### src/rtl/fwd_hazard_ctrl.sv
// EX-stage forwarding select and front-end stall/flush controller for the 5-stage MIPS core.
// Optional stall performance counter is enabled with `define HAZ_PERF_CNT_EN.
module fwd_hazard_ctrl #(
  parameter int MULDIV_LAT = 4
`ifdef HAZ_PERF_CNT_EN
  , parameter int CNT_W = 16
`endif
) (
  input  logic       clk,
  input  logic       rst,
  input  logic [4:0] Rs_Id,
  input  logic [4:0] Rt_Id,
  input  logic       UsesRt_Id,
  input  logic [4:0] WriteReg_Id,
  input  logic       RegWrite_Id,
  input  logic       MemRead_Id,
  input  logic       MulDiv_Id,
  input  logic       BranchTaken_Ex,
  output logic [1:0] FA,
  output logic [1:0] FB,
  output logic       Stall_PC,
  output logic       Stall_IfId,
  output logic       Flush_IfId,
  output logic       Flush_IdEx
`ifdef HAZ_PERF_CNT_EN
  , output logic [CNT_W-1:0] Stall_Cnt
`endif
);

  localparam logic [1:0] SEL_IDEX = 2'b00;
  localparam logic [1:0] SEL_WB   = 2'b01;
  localparam logic [1:0] SEL_MEM  = 2'b10;
  localparam logic [2:0] CNT_LOAD = (MULDIV_LAT > 1) ? 3'(MULDIV_LAT - 2) : 3'd0;

  typedef enum logic {IDLE, BUSY} state_t;

  state_t     state, state_nxt;
  logic [2:0] cnt, cnt_nxt;

  logic [4:0] ex_rs, ex_rt, ex_wr;
  logic       ex_usesrt, ex_regwr, ex_memrd, ex_muldiv;
  logic [4:0] mem_wr, wb_wr;
  logic       mem_regwr, wb_regwr;

  logic busy;
  logic load_use;
  logic fwd_mem_a, fwd_wb_a, fwd_mem_b, fwd_wb_b;

  assign busy = (state == BUSY);

  // While a mul/div is busy the EX slot is held, so a load there cannot be bubbled out.
  assign load_use = ex_memrd && (ex_wr != 5'd0) && !busy &&
                    ((ex_wr == Rs_Id) || (UsesRt_Id && (ex_wr == Rt_Id)));

  assign fwd_mem_a = mem_regwr && (mem_wr != 5'd0) && (mem_wr == ex_rs);
  assign fwd_wb_a  = wb_regwr  && (wb_wr  != 5'd0) && (wb_wr  == ex_rs);
  assign fwd_mem_b = ex_usesrt && mem_regwr && (mem_wr != 5'd0) && (mem_wr == ex_rt);
  assign fwd_wb_b  = ex_usesrt && wb_regwr  && (wb_wr  != 5'd0) && (wb_wr  == ex_rt);

  always_comb begin
    FA         = SEL_IDEX;
    FB         = SEL_IDEX;
    Stall_PC   = 1'b0;
    Stall_IfId = 1'b0;
    Flush_IfId = 1'b0;
    Flush_IdEx = 1'b0;
    if (rst) begin
      if (fwd_mem_a)     FA = SEL_MEM;
      else if (fwd_wb_a) FA = SEL_WB;
      if (fwd_mem_b)     FB = SEL_MEM;
      else if (fwd_wb_b) FB = SEL_WB;
      // A taken branch discards the stalled instruction anyway, so it wins over load-use.
      Stall_PC   = busy || (load_use && !BranchTaken_Ex);
      Stall_IfId = busy || (load_use && !BranchTaken_Ex);
      Flush_IfId = BranchTaken_Ex;
      Flush_IdEx = BranchTaken_Ex || load_use;
    end
  end

  always_comb begin
    state_nxt = state;
    cnt_nxt   = cnt;
    case (state)
      IDLE: begin
        if (ex_muldiv && !BranchTaken_Ex && (MULDIV_LAT > 1)) begin
          state_nxt = BUSY;
          cnt_nxt   = CNT_LOAD;
        end
      end
      BUSY: begin
        if (cnt == 3'd0) state_nxt = IDLE;
        else             cnt_nxt   = cnt - 3'd1;
      end
      default: begin
        state_nxt = IDLE;
        cnt_nxt   = 3'd0;
      end
    endcase
  end

  always_ff @(posedge clk or negedge rst) begin
    if (!rst) begin
      state <= IDLE;
      cnt   <= 3'd0;
    end else begin
      state <= state_nxt;
      cnt   <= cnt_nxt;
    end
  end

  // Shadow pipeline: MEM gets a bubble while busy; EX bubbles on flush, holds while busy.
  always_ff @(posedge clk or negedge rst) begin
    if (!rst) begin
      ex_rs     <= 5'd0;
      ex_rt     <= 5'd0;
      ex_usesrt <= 1'b0;
      ex_wr     <= 5'd0;
      ex_regwr  <= 1'b0;
      ex_memrd  <= 1'b0;
      ex_muldiv <= 1'b0;
      mem_wr    <= 5'd0;
      mem_regwr <= 1'b0;
      wb_wr     <= 5'd0;
      wb_regwr  <= 1'b0;
    end else begin
      mem_wr    <= busy ? 5'd0 : ex_wr;
      mem_regwr <= busy ? 1'b0 : ex_regwr;
      wb_wr     <= mem_wr;
      wb_regwr  <= mem_regwr;
      if (Flush_IdEx) begin
        ex_rs     <= 5'd0;
        ex_rt     <= 5'd0;
        ex_usesrt <= 1'b0;
        ex_wr     <= 5'd0;
        ex_regwr  <= 1'b0;
        ex_memrd  <= 1'b0;
        ex_muldiv <= 1'b0;
      end else if (!busy) begin
        ex_rs     <= Rs_Id;
        ex_rt     <= Rt_Id;
        ex_usesrt <= UsesRt_Id;
        ex_wr     <= WriteReg_Id;
        ex_regwr  <= RegWrite_Id;
        ex_memrd  <= MemRead_Id;
        ex_muldiv <= MulDiv_Id;
      end
    end
  end

`ifdef HAZ_PERF_CNT_EN
  always_ff @(posedge clk or negedge rst) begin
    if (!rst)
      Stall_Cnt <= '0;
    else if (Stall_PC && (Stall_Cnt != {CNT_W{1'b1}}))
      Stall_Cnt <= Stall_Cnt + 1'b1;
  end
`endif

endmodule

### config.mk
export PLATFORM = ihp-sg13g2
export DESIGN_NAME = fwd_hazard_ctrl
export DESIGN_NICKNAME = d
export VERILOG_FILES = /design/src/rtl/fwd_hazard_ctrl.sv
export SDC_FILE = /design/constraint.sdc
export NUM_CORES = 1
export LEC_CHECK = 0
export BUFFER_PORTS_ARGS = -buffer_cell sg13g2_buf_4
export CELL_PAD_IN_SITES_DETAIL_PLACEMENT = 1
export CELL_PAD_IN_SITES_GLOBAL_PLACEMENT = 1
export CORE_MARGIN = 20
export CORE_UTILIZATION = 46
export CTS_CLUSTER_SIZE = 8
export DETAILED_ROUTE_END_ITERATION = 12
export PLACE_DENSITY_LB_ADDON = 0.1
export RECOVER_POWER = 100
export SLEW_MARGIN = 25
export SYNTH_ARGS = -nofsm -noshare
export SYNTH_HDL_FRONTEND = slang
export SYNTH_SLANG_ARGS = --single-unit
### constraint.sdc
create_clock -name clk -period 1.3 [get_ports clk]
set_input_delay 0.065 -clock clk [delete_from_list [all_inputs] [get_ports clk]]
set_output_delay 0.065 -clock clk [all_outputs]
set_load 0.02 [all_outputs]
==> results of run 1 <==
-- cells by family (layout without fill, tap and decap cells) --
family | Yosys count | in the layout | synth area share (%)
and+or+nand+nor | 79 | 79 | 21.2
AOI/OAI and AO/OA | 48 | 48 | 15.1
buffers and inverters | 39 | 108 | 6.85
DFF | 35 | 35 | 44.6
xor gates and xnor gates | 31 | 31 | 11.7
muxes | 1 | 1 | 0.472
-- per-stage QoR --
step / TNS (ps) / setup slack, ps
after detailed placement: 0 / 110
after floorplan: 0 / 25.8
after global placement: 0 / 168
final: 0 / 4.78
after CTS: -5.80 / -4.53
after global routing: -240 / -75.6
-- power breakdown --
part | switching, mW | internal [mW]
Clock | 0.266 | 0.265
Combinational | 0.773 | 0.913
Sequential | 0.363 | 2.20
Total | 1.40 | 3.37
-- Yosys cell counts (3+ instances only) --
cell	instances	area, sq um
nand3b_1	6	76.2
nor2b_1	5	45.4
xnor2_1	11	160
nand2b_1	7	63.5
a21o_1	29	368
and3_1	14	178
a221oi_1	5	72.6
xor2_1	20	290
nand3_1	4	36.3
nor3_1	24	218
and2_1	3	27.2
buf_1	13	94.3
nand2_1	4	29.0
dfrbpq_1	35	1710
nor4_1	4	43.5
a22oi_1	7	75.9
inv_1	24	131
o21ai_1	6	54.4
-- state kept, by name (all words and copies together) (netlist names), 3 cells and up --
signal and flops:
ex_rs 5, ex_rt 5, ex_wr 5, mem_wr 5, wb_wr 5, cnt 3
-- worst register-to-register path: stages, from the launching register on --
cell      delay, ps
dfrbpq_2        210
buf_1            80
xor2_1          120
nor3_2           60
a22oi_1         150
buf_1           100
buf_1            60
buf_1           140
a21o_1          130
-- routing by layer --
layer,global-route usage [%],part of all wire [%]
Metal2,18.3,59
Metal4,0,0.23
Metal5,0,0
Metal3,9.74,40
-- path summary, 6_finish.rpt --
| check | endpoint |
|---|---|
| setup reg to reg | ex_rs[2]$_DFFE_PN0P_ |
| hold / removal | ex_regwr$_DFFE_PN0P_ |
| hold reg to reg | wb_regwr$_DFF_PN0_ |
| min in group asynchronous | ex_regwr$_DFFE_PN0P_ |
| max in group asynchronous | wb_wr[0]$_DFF_PN0_ |
| setup / recovery | Stall_PC |
-- timing repair --
action,4_1_cts,5_1_grt
gates resized for setup,5,6
pin swaps,4,7
hold endpoints to repair,0,0
setup buffers,6,6
setup endpoints to repair,3,5
-- layout make-up --
| cell class | count | area, sq um |
|---|---|---|
| fill | 535 | 3290 |
| multi-input combinational | 159 | 1880 |
| clock inverter | 5 | 27.2 |
| timing repair buffer | 70 | 742 |
| sequential | 35 | 1720 |
| clock buffer | 9 | 131 |
| inverter | 24 | 131 |
==> out/metrics.csv, run 1 <==
metric,value,unit
ant_nets,0,
p_leak,203,nW
cp_data_arrival_time,1230,ps
cts_tree,done,
hp-class,in2reg,
io_buffer_count,29,
cp-start-kind,flop,
antenna_found_initial,0,
finalClockSkew,7.80,ps
n_antenna_cell,0,
cts.clk_slew.worst_paths,40,ps
hold_viol,0,
worstHoldStart,RegWrite_Id,
critical_path_class,reg2out,
synth_ff_type,dfrbpq_1,
cp_slowest_cell,dfrbpq_2,
final_util,58.4,%
cts.hold.buffers_added,0,
yosysUniqueCellTypes,29,
pwr_density_cell,1030,nW/um^2
end_kind,output pin,
place_inst,276,
syn_nets,255,
ir_worst_vdd,5.25,mV
worstPathCellList,xor2_1 > nor4_2 > a22oi_1 > o21ai_1 > buf_2 > buf_8,
die_w,131,microns
rows,23,
place.gp.congestion,0.484,
final_area,4630,sq um
fin_crit,1300,ps
rsz0062_at_grt,yes,
drv_slew,0,
htree_levels,3,
slowest_delay,210,ps
r2r_slack,120,ps
place_area,4340,sq um
r2r_cells,8,
period_share,99.6,%
cap_violations,0,
remaining_drc_errors,0,
gr-total-overflow,0,
crit_path_start,ex_wr[1]$_DFFE_PN0P_,
cpLargestDelayFamily,compound AO/OA/AOI/OAI gates,
yosysWarningCount,1,
dr_wl_metal3,3300,microns
status,"finished, final reports clean",
finalPower,4.78,mW
die_y,131,microns
slew_headroom,91.9,%
grt_pass1_wl,12900,microns
place_hpwl,6490,microns
cts_made_buffers,9,
nNetsFinal,321,
wl,8160,microns
vias,1809,
syn-cell-area,3840,sq um
syn_avg_cell_area,16.5,sq um
dr.first_iter.drc_count,99,
holdWs,83.6,ps
cp_max_fo,4,
ys_seq_area_share,44.6,%
metal4RoutedLength,19,microns
mostFrequentLayoutCells,"40 x buf_1, 34 x buf_4, 30 x dfrbpq_1",
rr_startpoint,ex_wr[1]$_DFFE_PN0P_,
worst_ep_required_time,1240,ps
fmax,772,MHz
worst_pin_slew,203,ps
drv_fanout,0,
io_pins,30,
syn-instance-count,233,
synth-seq-cells,35,
avgRoutedWirePerCell,27.0,microns
final_common_cell,buf_1,
insertion_delay,220,ps
holdPathStages,4,
dieArea,17300,sq um
cts_buffer_depth,2,
root_buffer,buf_4,
via_per_inst,5.99,
area_delta_synth_final,20.6,%
grt_start_max_net_pins,9,
grt_pass1_vias,1887,
drive_gt1_share,16.6,%
setup_viol,0,
fp.coreArea,7930,sq um
instances_no_fill,302,
firstDrtPassIters,4,
cp_num_cells,6,
grt_use_total,6.74,%
metal2_length,4840,microns
clock-sinks,35,
nWellTaps,0,
path_buf_inv,2,
initial_core_util,48.4,%
(Power assumes the default switching activity.)
==> run 2: changes to the inputs <==
--- a/config.mk
+++ b/config.mk
@@ -9,7 +9,7 @@
 export CELL_PAD_IN_SITES_DETAIL_PLACEMENT = 1
 export CELL_PAD_IN_SITES_GLOBAL_PLACEMENT = 1
 export CORE_MARGIN = 20
-export CORE_UTILIZATION = 46
+export CORE_UTILIZATION = 50
 export CTS_CLUSTER_SIZE = 8
 export DETAILED_ROUTE_END_ITERATION = 12
 export PLACE_DENSITY_LB_ADDON = 0.1
==> constraint.sdc (replaced) <==
create_clock -name clk -period 1.5 [get_ports clk]
set_input_delay 0.075 -clock clk [delete_from_list [all_inputs] [get_ports clk]]
set_output_delay 0.075 -clock clk [all_outputs]
set_load 0.02 [all_outputs]
==> run 2 against run 1 <==
Wire length fell by 9.8%; global-route usage fell by 0.14 points; combinational power fell by 22%; non-clock buffer count fell by 18; flip-flop and latch count did not move; largest cell class unchanged; largest power group unchanged; highest routed layer unchanged.
==> out/metrics.csv, run 2 (same netlist as run 1, synthesis figures left out) <==
metric,value,unit
status,"finished, final reports clean",
fin_tns_setup,0,ps
finalClockSkew,6.75,ps
avgRoutedWirePerCell,25.9,microns
ir_worst_vdd,6.70,mV
ant_nets,0,
clock-sinks,35,
p_seq_share,55.5,%
hold_viol,0,
fin_crit,1370,ps
worstHoldStart,MulDiv_Id,
critical_path_class,reg2out,
pwr-share-comb,33.0,%
area_delta_synth_final,14.4,%
dp_slack,265,ps
p_int,2.82,mW
cp_max_fo,6,
p_sw_share,28.9,%
worst_pin_slew,244,ps
gr-total-overflow,0,
grt_use_total,6.60,%
io_buffer_count,29,
cts.clk_slew.worst_paths,40,ps
rr_startpoint,ex_wr[2]$_DFFE_PN0P_,
rsz0062_at_grt,no,
final_util,60.5,%
vias,1731,
switchingPower,1.15,mW
setup_viol,0,
cts_made_buffers,9,
htree_levels,3,
initial_core_util,52.9,%
drv_fanout,0,
grt_start_max_net_pins,9,
slew_headroom,90.3,%
cts_buffer_depth,2,
dieArea,16300,sq um
insertion_delay,230,ps
via_per_inst,6.10,
dr.first_iter.drc_count,68,
drv_slew,0,
cp-start-kind,flop,
n_antenna_cell,0,
fp.coreArea,7260,sq um
clkPwrFrac,11.5,%
crit_path_start,ex_wr[2]$_DFFE_PN0P_,
p_leak,170,nW
hp-class,in2reg,
cts_tree,done,
finalPower,3.96,mW
wl,7370,microns
die_y,128,microns
grt_pass1_vias,1819,
place.gp.congestion,0.478,
worst_slack,129,ps
root_buffer,buf_4,
antenna_found_initial,0,
nWellTaps,0,
cap_violations,0,
pwr_density_cell,902,nW/um^2
grt_pass1_wl,11800,microns
die_w,128,microns
worst_ep_required_time,1420,ps
nNetsFinal,303,
rows,22,
drive_gt1_share,11.6,%
io_pins,30,
remaining_drc_errors,0,
mostFrequentLayoutCells,"35 x dfrbpq_1, 32 x buf_1, 29 x inv_1, 29 x a21o_1, 29 x buf_4",
fmax,730,MHz
place_hpwl,5910,microns
final_common_cell,dfrbpq_1,
period_share,91.4,%
firstDrtPassIters,4,
end_kind,output pin,
nFillCells,513,
cp_data_arrival_time,1300,ps
==> run 2: cell types whose count changed in the layout (fill, tap and decap cells not counted), sizes merged <==
cell	delta
buf	-18
==> run 2: worst paths after layout <==
check / endpoint / depth (start not counted) / slack (ps)
max: Stall_IfId / 5 / 130
min: ex_muldiv$_DFFE_PN0P_ / 4 / 90
max reg2reg: ex_rt[3]$_DFFE_PN0P_ / 5 / 310
min reg2reg: wb_regwr$_DFF_PN0_ / 0 / 220
max in group asynchronous: mem_wr[4]$_DFF_PN0_ / 4 / 670
min in group asynchronous: ex_wr[0]$_DFFE_PN0P_ / 2 / 290
==> run 2: power by group through the flow <==
stage                     clock (mW)  combinational (mW)  sequential, mW
after floorplan                    0                1.06            2.12
after global routing           0.506                1.44            2.25
after global placement             0                1.28            2.21
after detailed placement           0                1.31            2.22
final                          0.455                1.31            2.20
after CTS                      0.464                1.32            2.21
==> run 2: repair_timing <==
action | CTS | global route
resized for setup | 0 | 1
hold buffers | 0 | 0
setup buffers | 0 | 1
endpoints found under the setup margin | 0 | 3
==> run 2: area by class of cell <==
type | instances | area (sq um) | share of cell area, %
repair buffers | 52 | 523 | 11.9
inverters | 24 | 131 | 2.97
multi-input cells | 159 | 1870 | 42.5
clock buffers | 9 | 131 | 2.97
flip-flops and latches | 35 | 1710 | 39.0
clock inverters | 5 | 27.2 | 0.620
==> run 2: metal layers <==
metal / GRT usage [%] / part of all wire (%) / wire, microns / vias up
Metal3: 8.86 / 38 / 2790 / 20
Metal1: - / - / - / 931
Metal5: 0 / 0 / 0 / -
Metal4: 0 / 1.0 / 75 / 0
Metal2: 18.8 / 61 / 4500 / 780
==> run 2: critical path: stages, from the launching register on <==
cell	delay [ps]
dfrbpq_1	230
xor2_1	130
nor3_2	190
a22oi_1	190
o21ai_1	160
buf_1	160
==> run 2: per-stage QoR <==
| step | hold slack (ps) | instance area, sq um | cells |
|---|---|---|---|
| after detailed placement | 210 | 4290 | 269 |
| after floorplan | 172 | 3840 | 233 |
| final | 92.6 | 4390 | 284 |
| after CTS | 89.6 | 4450 | 283 |
| after global placement | 217 | 4290 | 269 |
| after global routing | 105 | 4390 | 284 |
==> run 3: changes to the inputs <==
--- a/config.mk
+++ b/config.mk
@@ -5,11 +5,12 @@
 export SDC_FILE = /design/constraint.sdc
 export NUM_CORES = 1
 export LEC_CHECK = 0
+export ABC_AREA = 1
 export BUFFER_PORTS_ARGS = -buffer_cell sg13g2_buf_4
 export CELL_PAD_IN_SITES_DETAIL_PLACEMENT = 1
 export CELL_PAD_IN_SITES_GLOBAL_PLACEMENT = 1
 export CORE_MARGIN = 20
-export CORE_UTILIZATION = 50
+export CORE_UTILIZATION = 48
 export CTS_CLUSTER_SIZE = 8
 export DETAILED_ROUTE_END_ITERATION = 12
 export PLACE_DENSITY_LB_ADDON = 0.1
==> run 3 against run 2 <==
Clock power hardly changed; final area decreased by 9.5%; via count decreased by 8.9%; critical endpoint is now Flush_IdEx; die area decreased by 4.7%; critical path type unchanged.
==> out/metrics.csv, run 3 <==
metric,value,unit
mostFrequentLayoutCells,"54 x nand2_1, 35 x dfrbpq_1, 29 x buf_4",
die_w,125,microns
end_kind,output pin,
ant_nets,0,
ir_worst_vdd,5.59,mV
synth-seq-cells,35,
place_hpwl,5560,microns
nWellTaps,0,
area_delta_synth_final,15.7,%
grt_pass1_vias,1732,
rsz0062_at_grt,no,
synth_ff_type,dfrbpq_1,
final_common_cell,nand2_1,
root_buffer,buf_4,
metal2_usage,17.5,%
cp-start-kind,flop,
avgRoutedWirePerCell,24.7,microns
metal3_usage,8.85,%
worst_pin_slew,269,ps
fin_tns_setup,0,ps
dr.first_iter.drc_count,89,
via_per_inst,5.76,
synth_compound_area_share,2.95,%
cpLargestDelayFamily,simple AND/OR/NAND/NOR gates,
yosysWarningCount,1,
cts.clk_slew.worst_paths,40,ps
place_inst,260,
cts_buffer_depth,2,
htree_levels,3,
worst_ep_required_time,1420,ps
fmax,742,MHz
gr-usage-metal4,0.271,%
critical_path.reg2reg.endpoint,ex_rt[2]$_DFFE_PN0P_,
p_seq_share,60.6,%
postCtsSetupBuffers,0,
r2r_slack,280,ps
synth-simple-area-share,32.5,%
io_pins,30,
crit_path_start,ex_wr[0]$_DFFE_PN0P_,
path_buf_inv,2,
syn-instance-count,223,
syn_avg_cell_area,15.4,sq um
drive_gt1_share,11.7,%
cpMostUsedCell,nand2_1,
dieArea,15500,sq um
initial_core_util,51.6,%
muxShareOfSynthArea,0,%
grt_pass1_wl,10900,microns
slew_headroom,89.3,%
hp-class,in2reg,
status,"finished, final reports clean",
grt_use_total,6.36,%
critical_path_class,reg2out,
yosysUniqueCellTypes,26,
fp.coreArea,6670,sq um
antenna_found_initial,0,
top_usage_layer,Metal2,
gr-total-overflow,0,
setup_viol,0,
cts_made_buffers,9,
synth.most_common_cell,nand2_1,
clock-sinks,35,
period_share,89.9,%
io_buffer_count,29,
cp_num_cells,9,
final_util,59.6,%
drv_fanout,0,
cts_tree,done,
vias,1577,
cp-endpoint,Flush_IdEx,
rows,21,
drv_slew,0,
holdPathStages,4,
remaining_drc_errors,0,
insertion_delay,230,ps
clkPwrFrac,14.4,%
ys_seq_area_share,49.9,%
synth_top_area_cell,dfrbpq_1,
pwr_density_cell,791,nW/um^2
hold_viol,0,
n_antenna_cell,0,
wl,6780,microns
instances_no_fill,274,
firstDrtPassIters,4,
p_int,2.29,mW
rr_startpoint,ex_wr[0]$_DFFE_PN0P_,
p_sw_share,27.1,%
slowest_delay,250,ps
syn-cell-area,3440,sq um
cap_violations,0,
yosys-top-cells-count,"54 x nand2_1, 35 x dfrbpq_1, 26 x nor2b_1, 24 x nand3_1, 16 x xnor2_1",
synth_xor_xnor_area_share,10.1,%
cts.hold.buffers_added,0,
synth_comb_area_leader,simple AND/OR/NAND/NOR gates,
r2r_cells,10,
grt_start_max_net_pins,9,
worstPathCellList,xnor2_1 > nand2_1 > nor2_1 > nand2_1 > nand2_1 > nand2_2 > buf_1 > nand2_1 > buf_1,
cp_max_fo,6,
yosys-top-cells-area,"dfrbpq_1 50%, nand2_1 11%, nor2b_1 6.9%",
synth_top_area_share,49.9,%
fin_crit,1350,ps
finalClockSkew,8.28,ps
place.gp.congestion,0.512,
ctsResizeCount,0,
cp_data_arrival_time,1270,ps
nNetsFinal,293,
switchingPower,852,uW
cp_slowest_cell,dfrbpq_1,
pwr-share-comb,25.0,%
p_leak,161,nW
die_y,125,microns
syn_nets,245,
## run 3: cell types whose count changed after synthesis, moves of 5 or more
cell,delta
nor3_1,-22
a221oi_1,-5
nand2b_1,-6
a22oi_1,-6
buf_1,-8
and3_1,-13
xor2_1,-12
nand2_1,+50
a21o_1,-29
nand3_1,+20
nor2b_1,+21
inv_1,-15
nor2_1,+12
xnor2_1,+5
## run 3: cell type report
class,instances,area [sq um]
Clock buffer,9,131
Clock inverter,5,27.2
Fill cell,467,2690
Inverter,10,59.9
Multi-Input combinational cell,169,1570
Sequential cell,35,1710
Timing Repair Buffer,46,479
## run 3: logic make-up (layout without fill, tap and decap cells)
group,after synthesis,count (layout)
simple gates,134,134
flops,35,35
xor+xnor,24,24
buf+inv,19,70
compound gates,11,11
## run 3: power groups by stage
stage          clock (mW)  sequential (mW)  combinational [mW]
6_report            0.453             1.90               0.787
3_3_place_gp            0             1.91               0.755
2_1_floorplan           0             1.85               0.609
4_1_cts             0.464             1.91               0.803
3_5_place_dp            0             1.92               0.800
5_1_grt             0.499             1.94               0.880
## run 3: worst reg2reg max path: stages, from the launching register on
cell,delay (ps)
dfrbpq_1,250
xnor2_1,120
nand2_1,80
nor2_1,70
nand2_1,60
nand2_1,50
nand2_2,80
buf_1,150
buf_1,140
nand3_1,60
nand2_1,50
## run 3: routing by layer
metal | vias to the layer above | wire [microns]
Metal1 | 841 | -
Metal3 | 20 | 2770
Metal2 | 716 | 3890
Metal4 | 0 | 112
Metal5 | - | 0
## run 3: worst min-delay path by stage
stage,startpoint,to
detailed placement,mem_regwr$_DFF_PN0_,wb_regwr$_DFF_PN0_
finish,MulDiv_Id,ex_muldiv$_DFFE_PN0P_
global route,MemRead_Id,ex_memrd$_DFFE_PN0P_
CTS,MulDiv_Id,ex_muldiv$_DFFE_PN0P_
floorplan,rst,busy$_DFF_PN0_
global placement,mem_regwr$_DFF_PN0_,wb_regwr$_DFF_PN0_
## run 3: stage by stage
| step | worst slack, ps | hold slack (ps) | total power, mW | area [sq um] |
|---|---|---|---|---|
| global route | 27.1 | 82.1 | 3.32 | 3980 |
| CTS | 150 | 79.2 | 3.18 | 4040 |
| detailed placement | 291 | 203 | 2.72 | 3880 |
| floorplan | 371 | 172 | 2.46 | 3440 |
| finish | 152 | 86.5 | 3.15 | 3980 |
| global placement | 384 | 211 | 2.67 | 3880 |
